File: config.mk
export PLATFORM = asap7
export DESIGN_NAME = blink_ctrl
export DESIGN_NICKNAME = d
export VERILOG_FILES = /design/src/rtl/blink_ctrl.sv
export SDC_FILE = /design/constraint.sdc
export NUM_CORES = 1
export LEC_CHECK = 0
export BUFFER_PORTS_ARGS = -buffer_cell BUFx2_ASAP7_75t_R
export CAP_MARGIN = 20
export CORE_MARGIN = 1.2
export CORE_UTILIZATION = 45
export CORNER = WC
export CTS_CLUSTER_DIAMETER = 8
export DETAILED_ROUTE_END_ITERATION = 6
export PLACE_DENSITY = 0.62
export SYNTH_ARGS = -nofsm -noshare
export SYNTH_HDL_FRONTEND = slang
export SYNTH_SLANG_ARGS = --single-unit
File: constraint.sdc
# times in ps, capacitances in fF
create_clock -name clk -period 635 [get_ports clk]
set_input_delay 63.5 -clock clk [delete_from_list [all_inputs] [get_ports clk]]
set_output_delay 63.5 -clock clk [all_outputs]
set_load 0.5 [all_outputs]
File: src/rtl/blink_ctrl.sv
// blink_ctrl: drives a single LED through a burst of N on/off blinks.
// A prescaler divides the clock into ticks; a tick counter measures each
// phase in ticks; a remaining-blink counter ends the burst.
// Optional feature macro: BLINK_CTRL_ABORT_EN adds an `abort` input that
// cancels a running burst without a `done` pulse.
module blink_ctrl #(
  parameter int unsigned DIV       = 25000,
  parameter int unsigned ON_TICKS  = 250,
  parameter int unsigned OFF_TICKS = 250,
  parameter int unsigned CNT_W     = 4
) (
  input  logic             clk,
  input  logic             rst,
  input  logic             start,
  input  logic [CNT_W-1:0] n_blinks,
`ifdef BLINK_CTRL_ABORT_EN
  input  logic             abort,
`endif
  output logic             led,
  output logic             busy,
  output logic             done
);

  localparam int unsigned PreW    = (DIV > 1) ? $clog2(DIV) : 1;
  localparam int unsigned TickMax = (ON_TICKS > OFF_TICKS) ? ON_TICKS : OFF_TICKS;
  localparam int unsigned TickW   = (TickMax > 1) ? $clog2(TickMax) : 1;

  localparam logic [PreW-1:0]  PreLast = PreW'(DIV - 1);
  localparam logic [TickW-1:0] OnLast  = TickW'(ON_TICKS - 1);
  localparam logic [TickW-1:0] OffLast = TickW'(OFF_TICKS - 1);

  typedef enum logic [1:0] {StIdle, StOn, StOff} state_e;

  state_e             state_q, state_d;
  logic [PreW-1:0]    presc_q, presc_d;
  logic [TickW-1:0]   tick_q, tick_d;
  logic [CNT_W-1:0]   remain_q, remain_d;
  logic               done_q, done_d;
  logic               abort_req;
  logic               presc_wrap;

`ifdef BLINK_CTRL_ABORT_EN
  assign abort_req = abort;
`else
  assign abort_req = 1'b0;
`endif

  assign presc_wrap = (presc_q == PreLast);

  // Next-state logic: phase sequencing, counters and done pulse.
  always_comb begin
    state_d  = state_q;
    presc_d  = presc_q;
    tick_d   = tick_q;
    remain_d = remain_q;
    done_d   = 1'b0;

    unique case (state_q)
      StIdle: begin
        // abort is ignored here, so start always wins in IDLE
        if (start) begin
          if (n_blinks != '0) begin
            state_d  = StOn;
            remain_d = n_blinks;
            presc_d  = '0;
            tick_d   = '0;
          end else begin
            done_d = 1'b1;
          end
        end
      end

      StOn: begin
        if (abort_req) begin
          state_d  = StIdle;
          presc_d  = '0;
          tick_d   = '0;
          remain_d = '0;
        end else if (presc_wrap) begin
          presc_d = '0;
          if (tick_q == OnLast) begin
            state_d = StOff;
            tick_d  = '0;
          end else begin
            tick_d = tick_q + 1'b1;
          end
        end else begin
          presc_d = presc_q + 1'b1;
        end
      end

      StOff: begin
        if (abort_req) begin
          state_d  = StIdle;
          presc_d  = '0;
          tick_d   = '0;
          remain_d = '0;
        end else if (presc_wrap) begin
          presc_d = '0;
          if (tick_q == OffLast) begin
            tick_d   = '0;
            remain_d = remain_q - 1'b1;
            if (remain_q == CNT_W'(1)) begin
              state_d = StIdle;
              done_d  = 1'b1;
            end else begin
              state_d = StOn;
            end
          end else begin
            tick_d = tick_q + 1'b1;
          end
        end else begin
          presc_d = presc_q + 1'b1;
        end
      end

      default: begin
        state_d  = StIdle;
        presc_d  = '0;
        tick_d   = '0;
        remain_d = '0;
      end
    endcase
  end

  // State register with synchronous active-high reset.
  always_ff @(posedge clk) begin
    if (rst) begin
      state_q  <= StIdle;
      presc_q  <= '0;
      tick_q   <= '0;
      remain_q <= '0;
      done_q   <= 1'b0;
    end else begin
      state_q  <= state_d;
      presc_q  <= presc_d;
      tick_q   <= tick_d;
      remain_q <= remain_d;
      done_q   <= done_d;
    end
  end

  // Outputs decode straight from flops, so they are glitch-free.
  assign led  = (state_q == StOn);
  assign busy = (state_q != StIdle);
  assign done = done_q;

endmodule

== Yosys cells after proc, flatten, opt, wreduce, memory -nomap -nowiden ==
Index checks and enable logic that the tools add are counted.

* Output and inout bits: 3
* Input port bits: 7
* Word-level logic and storage cells: 57
* Register bits: 30

* Equal/unequal tests: 12
* Bitwise operators: 1
* Reductions and logical operators: 8
* $add $sub $neg: 3
* Multiplexer cells: 28

{| class="wikitable"
|+ Operator list
! operator !! number
|-
| $mux W15 || 3
|-
| $mux W8 || 4
|-
| $pmux W15 S2 || 1
|-
| $mux W4 || 4
|-
| $pmux W8 S2 || 1
|-
| $add A15 B1 Y15 const B || 1
|-
| $eq A15 B15 Y1 const B || 1
|-
| $mux W2 || 6
|-
| $pmux W4 S3 || 1
|-
| $add A8 B1 Y8 const B || 1
|-
| $eq A8 B8 Y1 const B || 1
|-
| $ne A2 B2 Y1 const B || 4
|-
| $mux W1 || 6
|-
| $ne A2 B1 Y1 const B || 3
|-
| $pmux W2 S3 || 1
|-
| $reduce_and A6 Y1 || 1
|-
| $reduce_and A5 Y1 || 1
|-
| $eq A4 B1 Y1 const B || 1
|-
| $reduce_bool A4 Y1 || 1
|-
| $sub A4 B1 Y4 const B || 1
|-
| $reduce_and A3 Y1 || 1
|-
| $eq A2 B1 Y1 const B || 1
|-
| $eq A2 B2 Y1 const B || 1
|-
| $logic_not A2 Y1 || 1
|-
| 5 further kinds || 5
|}

== Logic depth before layout (Yosys ltp) ==
Gate-level depths: netlist of the first run.

* Word-level depth: 5
* Depth in mapped cells: 8
* Mapped depth without buffers: 5

== Worst setup path before layout of the first run ==
OpenSTA, ideal clock, no wires.

* Path type: register -> register
* Start: register presc_q[0]
* End: register presc_q[12]
* Path buffers: 1
* Required time: 607.7 ps
* Stages on the path, launching flop included: 7
* Path slack: 163.2 ps
* Arrival: 444.5 ps
* Library setup time: 27.3 ps
* Period minus slack after synthesis: 471.8 ps
* Cell sequence: DFFHQNx1 -> OR5x2 -> OR4x1 -> OR5x1 -> OAI21x1 -> OA211x2 -> BUFx3

* Word-level cells in the longest chain between the ends: 3
* Elaborated cells between the ends (all ways): 4
* Those cells by class: add/sub: 1; eq/ne: 1; mux: 2

{| class="wikitable"
|+ Ends and longest elaborated chain
! what !! RTL line !! RTL
|-
| start: declaration || 35 || <nowiki>logic [PreW-1:0] presc_q, presc_d;</nowiki>
|-
| start signal: assignment || 136 || <nowiki>presc_q <= presc_d;</nowiki>
|-
| $add A15 B1 Y15 / $eq A15 B15 Y1 (equally long branches) || 88, 113, 48 ||
|-
| $mux W15 * || 79, 98 ||
|-
| $pmux W15 S2 * || 58 || <nowiki>unique case (state_q)</nowiki>
|}

Every way passes the cells marked *; elsewhere a longest branch is shown, timed or not.
A chain may end at the register's enable or synchronous reset.

== Worst setup path after layout of the first run ==
* Start: register presc_q[0]
* End: register state_q[1]

* Word-level cells in the longest chain between the ends: 3
* Elaborated cells between the ends (all ways): 4
* Those cells by class: eq/ne: 3; reduce/logical: 1

{| class="wikitable"
|+ Ends and longest elaborated chain
! what !! RTL line !! RTL
|-
| $eq A15 B15 Y1 * || 48 || <nowiki>assign presc_wrap = (presc_q == PreLast);</nowiki>
|-
| $ne A2 B2 Y1 (no source line) / $ne A2 B1 Y1 (equally long branches) || - ||
|-
| $reduce_and A6 Y1 (no source line) * || - ||
|-
| end signal: assignment || 129 || <nowiki>state_q <= StIdle;</nowiki>
|-
| end signal: assignment || 135 || <nowiki>state_q <= state_d;</nowiki>
|-
| end: declaration || 34 || <nowiki>state_e state_q, state_d;</nowiki>
|}

Marked as above.

==> reports/qor.yml, run 1 <==
setup_path:
  rrSetupSlack_ps: 134
  critPathCaptureType: "flop"
  crit_arrival_ps: 552
  cp.required_ps: 686
  worst-path-max-fanout: 8
  crit_path_start_kind: "flop"
  criticalPathCategory: "flop to flop"
final_layout:
  layoutNonFillerInstCount: 266
  final_nets: 218
  antenna_cells: 0
  layout_commonest_cell: "DFFHQNx1"
  finalInstanceArea_um2: 28.0
  layout_common_cells: "DFFHQNx1 (30), INVx1 (20), BUFx2 (19)"
  syn_to_final_growth_pct: 7.63
  fin_util: 0.511
  fillers: 309
  drive_gt1_frac: 0.297
route:
  via_per_inst: 6.68
  wl_per_cell_um: 1.69
  dr.pass1.iters: 3
  wl_um: 449
  drt_iter0_drc: 24
  vias: 1776
  postRouteAntennaNets: 0
  drc: 0
power:
  power_density_nw_per_um2: 5460
  p_clk_frac: 0.195
  seq_power_share: 0.358
  peakVddDrop_mv: 1.21
  p_leak_nw: 324
  swShare: 0.379
  power_mw: 0.153
  power.switching_mw: 0.0578
  p_int_mw: 0.0945
  comb_power_share: 0.446
placed_design:
  placed_area_um2: 27.2
  pre_cts_ws_ps: 137
  placement.io_buffers: 9
  hpwlAfterDp_um: 325
  gp_congestion: 0.539
  post-place-cells: 258
clocking:
  clock_path_buffers: 2
  clock-sinks: 30
  cts_hold_buf: 0
  cts_inserted_buffers: 5
  h-tree-depth: 2
  path_clk_slew_ps: 46
  insertion_delay_ps: 74
  clockRootBuffer: "BUFx2"
  cts_resized: 0
  cts_setup_buffers: 0
  cts_tree: "done"
floorplanning:
  rows: 27
  core_um2: 54.7
  die_area_um2: 100
  chipWidth_um: 10.0
  die_height_um: 10.0
  io-pin-count: 10
  initial_utilization: 0.475
sta:
  setup_viol: 0
  finalMaxSlewViolations: 0
  fin_skew_ps: 7.05
  fmax_ghz: 2.00
  fin_tns_setup_ps: 0
  hold_violations: 0
  setup_ws_ps: 134
  post-route-period-util: 0.788
  worst_pin_slew_ps: 242
  slew_headroom: 0.243
  rsz0062_at_grt: "no"
  period_minus_slack_ps: 501
  hold_slack_ps: 22.2
global_routing:
  gr-total-overflow: 0
  grt_pass1_wl_um: 751
  track_usage: 0.0580
  grt_pass1_vias: 1674
  grt_max_degree: 22
synth:
  syn_area_um2: 26.0
  synthArstFlopShare: 0
  yosys_most_used_dff: "DFFHQNx1"
  synthDistinctLibCells: 31
  synth_top_cell_area_share: 0.337
  synth_seq_area_share: 0.337
  syn_avg_cell_area_um2: 0.126
  synth_area_leaders: "DFFHQNx1 (34%), AO21x1 (5.1%), AND3x1 (4.7%), OR4x1 (4.7%), OR3x1 (4.4%)"
  ys_ff_latch: 30
  synth_nets: 213
  netlist_instances: 206
  yosysTopAreaCell: "DFFHQNx1"
  synth.yosys.warnings: 1
hold_path:
  min_path_type: "input port to flop"
run_status:
  status: "finished, final reports clean"
flow_run:
  maxCapViolCount: 0
## final timing paths
path / startpoint / end / cells past startpoint
worst min-delay path: rst / tick_q[0] / 2
worst max-delay path: presc_q[0] / state_q[1] / 6
worst min register to register: tick_q[2] / tick_q[2] / 1
worst max register to register: presc_q[0] / state_q[1] / 6
## cell usage after synthesis (all sizes together) (6+ instances only)
cell and n:
OR4 12, OR2 6, NOR2 6, OAI21 8
AND3 14, DFFHQN 30, OA211 7, AND2 9
BUF 15, AO21 15, OR3 13, AOI21 8
NAND2 11, INV 20
## state kept, by name (all words and copies together), names as in the netlist
| register | cells |
|---|---|
| presc_q | 15 |
| remain_q | 4 |
| done | 1 |
| state_q | 2 |
| tick_q | 8 |
## per-layer routing
layer,wire length [µm],GRT usage,vias up
M1,-,-,735
M2,187,0.127,972
M5,9,0.0170,0
M7,0,0,-
M3,225,0.117,58
M4,26,0.0192,11
M6,0,0,0
## cell type report
class | instances | area [µm²] | share of cell area
timing repair buffer | 13 | 0.948 | 0.0339
multi-input combinational | 141 | 15.1 | 0.539
tap | 54 | 1.57 | 0.0563
sequential | 30 | 8.75 | 0.313
inverter | 20 | 0.875 | 0.0313
clock buffer | 8 | 0.758 | 0.0271
## power by group through the flow
stage                     combinational (mW)  clock, mW  sequential (mW)
after floorplan                       0.0633          0           0.0562
after global placement                0.0678          0           0.0566
after detailed placement              0.0679          0           0.0567
after CTS                             0.0682     0.0304           0.0547
after global routing                  0.0718     0.0319           0.0550
final                                 0.0682     0.0298           0.0547
## worst max-delay path, cell delays in order, from the launching register on
cell and delay (ps):
DFFHQNx1 114, OR3x1 74, OR5x1 92, OAI21x1 63, BUFx2 63, AO21x1 33, AND3x1 37
## cells by family (layout without fill, tap and decap cells)
family,after synthesis,in the layout,share of synthesized area
AO/OA/AOI/OAI,51,51,0.230
buffers and inverters,35,41,0.0836
XOR/XNOR,9,9,0.0556
flip-flops,30,30,0.337
AND/OR/NAND/NOR,81,81,0.295
Note: power is estimated with default switching activity, not from simulation.
==> run 2, diff against run 1 <==
--- a/config.mk
+++ b/config.mk
@@ -5,6 +5,7 @@
 export SDC_FILE = /design/constraint.sdc
 export NUM_CORES = 1
 export LEC_CHECK = 0
+export ABC_AREA = 1
 export BUFFER_PORTS_ARGS = -buffer_cell BUFx2_ASAP7_75t_R
 export CAP_MARGIN = 20
 export CORE_MARGIN = 1.2
@@ -12,7 +13,7 @@
 export CORNER = WC
 export CTS_CLUSTER_DIAMETER = 8
 export DETAILED_ROUTE_END_ITERATION = 6
-export PLACE_DENSITY = 0.62
+export PLACE_DENSITY = 0.61
 export SYNTH_ARGS = -nofsm -noshare
 export SYNTH_HDL_FRONTEND = slang
 export SYNTH_SLANG_ARGS = --single-unit
==> constraint.sdc (replaced) <==
# times in ps, capacitances in fF
create_clock -name clk -period 525 [get_ports clk]
set_input_delay 52.5 -clock clk [delete_from_list [all_inputs] [get_ports clk]]
set_output_delay 52.5 -clock clk [all_outputs]
set_load 0.5 [all_outputs]
==> run 2 against run 1 <==
  * Clock skew down 0.68 ps
  * Largest cell class unchanged
  * Register-to-register slack worse by 58 ps
  * Wire length rose by 8.0%
  * Sequential share of layout area is 6.1 points lower
  * Count of clock-buffer cells in the layout shrank 2
  * Clock power shrank 7.7%
  * Via count is 17% higher
  * Critical endpoint is now presc_q[11]
  * Worst setup slack got worse by 58 ps
  * Final cell count up 27%
  * First-iteration DRC count fell by 17%
  * Die area rose by 18%
==> reports/qor.yml, run 2 <==
run_status:
  status: "finished, final reports clean"
sta:
  worst_pin_slew_ps: 159
  rsz0062_at_grt: "no"
  fin_tns_setup_ps: 0
  fmax_ghz: 2.23
  finalMaxSlewViolations: 0
  slew_headroom: 0.504
  fin_skew_ps: 6.37
  setup_viol: 0
  hold_violations: 0
  post-route-period-util: 0.855
  period_minus_slack_ps: 449
clocking:
  h-tree-depth: 2
  cts_resized: 0
  path_clk_slew_ps: 44
  cts_setup_buffers: 0
  clock-sinks: 30
  cts_inserted_buffers: 5
  insertion_delay_ps: 73
  cts_tree: "done"
  clock_path_buffers: 2
  clockRootBuffer: "BUFx2"
  cts_hold_buf: 0
setup_path:
  critPathCaptureType: "flop"
  rrSetupSlack_ps: 76
  max_stage_delay_ps: 114
  r2r-start: "state_q[0]"
  crit_buf_inv: 2
  r2r-end: "presc_q[11]"
  rr_worst_depth: 7
  worst-path-max-fanout: 8
  crit_path_top_delay_cell: "DFFHQNx1"
  crit_arrival_ps: 500
  crit_family: "compound AO/OA/AOI/OAI gates"
  cp.required_ps: 577
  crit_chain: "AND2x4, INVx6, AOI21x1, BUFx2, OA21x2, OAI21x1, NOR2x2"
  crit_path_start_kind: "flop"
  criticalPathCategory: "flop to flop"
global_routing:
  grt_max_degree: 10
  gr-total-overflow: 0
  grt_pass1_vias: 1956
  track_usage: 0.0543
  grt_pass1_wl_um: 862
route:
  wl_per_cell_um: 1.43
  postRouteAntennaNets: 0
  drt_iter0_drc: 20
  wl_um: 485
  dr.pass1.iters: 2
  wl_m4_um: 21
  vias: 2081
  wl_m2_um: 223
  via_per_inst: 6.14
  drc: 0
  wl_m3_um: 225
final_layout:
  largest_reg_flops: 15
  layout_commonest_cell: "NAND2x1"
  layout_common_cells: "NAND2x1 (37), NOR2x1 (35), INVx1 (31)"
  fillers: 357
  reg_top3: "presc_q: 15 flops, tick_q: 8 flops, remain_q: 4 flops"
  register_area_um2: 8.75
  layoutNonFillerInstCount: 339
  multi_input_area_um2: 21.1
  syn_to_final_growth_pct: 7.64
  regMostFlops: "presc_q"
  final_nets: 287
  drive_gt1_frac: 0.226
  antenna_cells: 0
synth:
  synthArstFlopShare: 0
  ys_ff_latch: 30
  synth_seq_area_share: 0.271
  synth.yosys.warnings: 1
  yosys-top-cells-count: "NAND2x1 (37), NOR2x1 (35), INVx1 (31)"
  synthDistinctLibCells: 32
  netlist_instances: 267
  yosys_most_used_dff: "DFFHQNx1"
  synth_top_cell_area_share: 0.271
  synth.most_common_cell: "NAND2x1"
  synth_nets: 274
  syn_area_um2: 32.2
  syn_avg_cell_area_um2: 0.121
  yosysTopAreaCell: "DFFHQNx1"
  synth_area_leaders: "DFFHQNx1 (27%), NAND2x1 (10%), AOI21x1 (9.8%), NOR2x1 (9.5%), NAND3x1 (6.5%)"
floorplanning:
  io-pin-count: 10
  die_area_um2: 118
  initial_utilization: 0.475
  chipWidth_um: 10.9
  rows: 30
  die_height_um: 10.9
  core_um2: 67.8
power:
  peakVddDrop_mv: 1.62
  p_leak_nw: 380
  power_density_nw_per_um2: 5800
placed_design:
  hpwlAfterDp_um: 394
  placement.io_buffers: 9
  post-place-cells: 333
  gp_congestion: 0.558
hold_path:
  hold_start: "rst"
  min_path_type: "input port to flop"
  min_to: "tick_q[0]"
  hold_depth: 2
flow_run:
  maxCapViolCount: 0
run 2: report_power, final:
| part | leakage [nW] | switching, mW | internal (mW) | total [mW] |
|---|---|---|---|---|
| registers | 76.5 | 0.00652 | 0.0624 | 0.0690 |
| logic | 297 | 0.0687 | 0.0359 | 0.105 |
| clock network | 6.60 | 0.0171 | 0.0103 | 0.0275 |
| total | 380 | 0.0923 | 0.109 | 0.201 |
run 2: metal layers:
layer,GRT usage,vias to the layer above,part of all wire
M5,0.0200,0,0.029
M6,0,0,0
M2,0.129,1123,0.46
M1,-,881,-
M3,0.101,61,0.46
M7,0,-,0
M4,0.0133,16,0.043
run 2: kinds of logic (layout without fill, tap and decap cells):
logic type | count (synthesis) | in the layout | share of synthesized area
buffers and inverters | 43 | 55 | 0.0755
and+or+nand+nor | 132 | 132 | 0.426
AOI/OAI and AO/OA | 57 | 57 | 0.202
xor gates and xnor gates | 5 | 5 | 0.0249
DFF | 30 | 30 | 0.271
run 2: per-stage QoR:
stage	instance area, µm²	utilization	hold WS (ps)	total power, mW	setup slack [ps]
after global placement	34.2	0.505	98.1	0.177	75.7
final	34.7	0.512	17.7	0.201	76.3
after detailed placement	34.2	0.505	98.7	0.177	79.5
after CTS	34.7	0.512	15.3	0.203	71.7
after global routing	34.7	0.512	14.7	0.211	55.7
after floorplan	32.2	-	86.4	0.168	153
run 2: layout make-up:
type,count,share of cell area
Multi-Input combinational cell,194,0.607
Sequential cell,30,0.252
Inverter,37,0.0513
Timing Repair Buffer,12,0.0256
Tap cell,60,0.0504
Clock buffer,6,0.0139
run 2: how the worst max path moves through the flow:
stage          slack, ps  cells past startpoint        start          end
3_5_place_dp          80                      7   state_q[0]    tick_q[2]
4_1_cts               72                      7   state_q[0]  presc_q[11]
3_3_place_gp          76                      9  presc_q[12]    tick_q[4]
6_report              76                      7   state_q[0]  presc_q[11]
5_1_grt               56                      9  presc_q[12]    tick_q[4]
2_1_floorplan        153                      8   presc_q[0]    tick_q[7]
==> run 3, diff against run 2 <==
--- a/config.mk
+++ b/config.mk
@@ -11,9 +11,11 @@
 export CORE_MARGIN = 1.2
 export CORE_UTILIZATION = 45
 export CORNER = WC
+export CTS_BUF_LIST = BUFx4_ASAP7_75t_R BUFx8_ASAP7_75t_R BUFx16f_ASAP7_75t_R
 export CTS_CLUSTER_DIAMETER = 8
 export DETAILED_ROUTE_END_ITERATION = 6
 export PLACE_DENSITY = 0.61
+export SLEW_MARGIN = 20
 export SYNTH_ARGS = -nofsm -noshare
 export SYNTH_HDL_FRONTEND = slang
 export SYNTH_SLANG_ARGS = --single-unit
==> run 3 against run 2 <==
  * Maximum frequency increased by 1.3%
  * Non-clock buffer count is the same
  * Count of clock-buffer cells in the layout stayed put
  * Sequential power about the same
  * Hold slack improved by 0.32 ps
  * Core utilization increased by 0.30 points
  * Sequential share of layout area down 0.15 points
  * Highest routed layer unchanged
==> reports/qor.yml, run 3 (synthesis gave the netlist of run 2 again) <==
clocking:
  insertion_delay_ps: 76
  clock_path_buffers: 2
  cts_setup_buffers: 0
  path_clk_slew_ps: 29
  clock-sinks: 30
  clockRootBuffer: "BUFx4"
  cts_resized: 0
  cts_hold_buf: 0
  cts_inserted_buffers: 5
  h-tree-depth: 2
  cts_tree: "done"
power:
  power.switching_mw: 0.0922
  swShare: 0.440
  p_leak_nw: 385
  peakVddDrop_mv: 1.68
  p_int_mw: 0.117
  p_clk_frac: 0.168
  power_mw: 0.210
  seq_power_share: 0.331
  comb_power_share: 0.501
  power_density_nw_per_um2: 6010
sta:
  fin_tns_setup_ps: 0
  rsz0062_at_grt: "no"
  worst_pin_slew_ps: 159
  fin_skew_ps: 4.29
  setup_viol: 0
  period_minus_slack_ps: 443
  post-route-period-util: 0.844
  fmax_ghz: 2.26
  finalMaxSlewViolations: 0
  slew_headroom: 0.505
  hold_violations: 0
setup_path:
  cp.required_ps: 579
  worst-path-max-fanout: 8
  crit_arrival_ps: 497
  critPathCaptureType: "flop"
  crit_path_start_kind: "flop"
  criticalPathCategory: "flop to flop"
final_layout:
  antenna_cells: 0
  syn_to_final_growth_pct: 8.28
  drive_gt1_frac: 0.226
  layout_common_cells: "NAND2x1 (37), NOR2x1 (35), INVx1 (31)"
  largest_reg_flops: 15
  register_area_um2: 8.75
  multi_input_area_um2: 21.1
  reg_top3: "presc_q: 15 flops, tick_q: 8 flops, remain_q: 4 flops"
  regMostFlops: "presc_q"
  layout_commonest_cell: "NAND2x1"
  final_nets: 287
  fillers: 354
placed_design:
  gp_congestion: 0.558
  placement.io_buffers: 9
  hpwlAfterDp_um: 394
route:
  postRouteAntennaNets: 0
  wl_um: 486
  dr.pass1.iters: 3
  drt_iter0_drc: 19
  wl_per_cell_um: 1.43
  vias: 2055
  via_per_inst: 6.06
  drc: 0
global_routing:
  grt_pass1_wl_um: 861
  grt_pass1_vias: 1957
  gr-total-overflow: 0
  track_usage: 0.0543
  grt_max_degree: 10
floorplanning:
  chipWidth_um: 10.9
  die_area_um2: 118
  io-pin-count: 10
  rows: 30
  initial_utilization: 0.475
  die_height_um: 10.9
  core_um2: 67.8
hold_path:
  min_path_type: "input port to flop"
flow_run:
  maxCapViolCount: 0
run_status:
  status: "finished, final reports clean"
run 3: cell count changes in the layout (fill, tap and decap cells not counted):
cell,previous run,this run
BUFx4f,1,0
BUFx8,0,1
BUFx2,16,11
BUFx4,0,5
run 3: power by group through the flow:
stage / registers, mW / logic (mW) / clock network (mW)
2_1_floorplan: 0.0708 / 0.0976 / 0
3_3_place_gp: 0.0714 / 0.106 / 0
3_5_place_dp: 0.0714 / 0.106 / 0
4_1_cts: 0.0694 / 0.106 / 0.0359
5_1_grt: 0.0697 / 0.112 / 0.0377
6_report: 0.0693 / 0.105 / 0.0353
run 3: path summary, 6_finish.rpt:
check	startpoint	to	slack, ps	cells after the start
min	rst	remain_q[3]	18	2
min reg2reg	presc_q[9]	presc_q[9]	98	1
max reg2reg	state_q[0]	presc_q[10]	82	7
max	state_q[0]	presc_q[10]	82	7
run 3: metrics by stage:
stage | hold WS (ps) | worst slack, ps | utilization | cells | area, µm²
floorplan | 86.4 | 153 | - | 267 | 32.2
global placement | 98.1 | 75.7 | 0.505 | 333 | 34.2
detailed placement | 98.7 | 79.5 | 0.505 | 333 | 34.2
CTS | 16.7 | 77.2 | 0.515 | 339 | 34.9
global route | 18.1 | 60.0 | 0.515 | 339 | 34.9
finish | 18.1 | 81.9 | 0.515 | 339 | 34.9
run 3: critical path, stage by stage (launching register included):
cell	delay [ps]
DFFHQNx1	110
AND2x4	54
INVx6	14
AOI21x1	45
BUFx2	70
OA21x2	74
OAI21x1	30
AOI21x1	21
run 3: area by class of cell:
cell class,count,area share
Tap cell,60,0.0501
Clock buffer,6,0.0196
Multi-Input combinational cell,194,0.603
Inverter,37,0.0510
Timing Repair Buffer,12,0.0255
Sequential cell,30,0.251
run 3: per-layer routing:
metal  vias up  GRT usage  wire (µm)
M1         881          -          -
M2        1113      0.129        224
M3          45      0.101        227
M4          16     0.0133         19
M5           0     0.0200         14
M6           0          0          0
M7           -          0          0
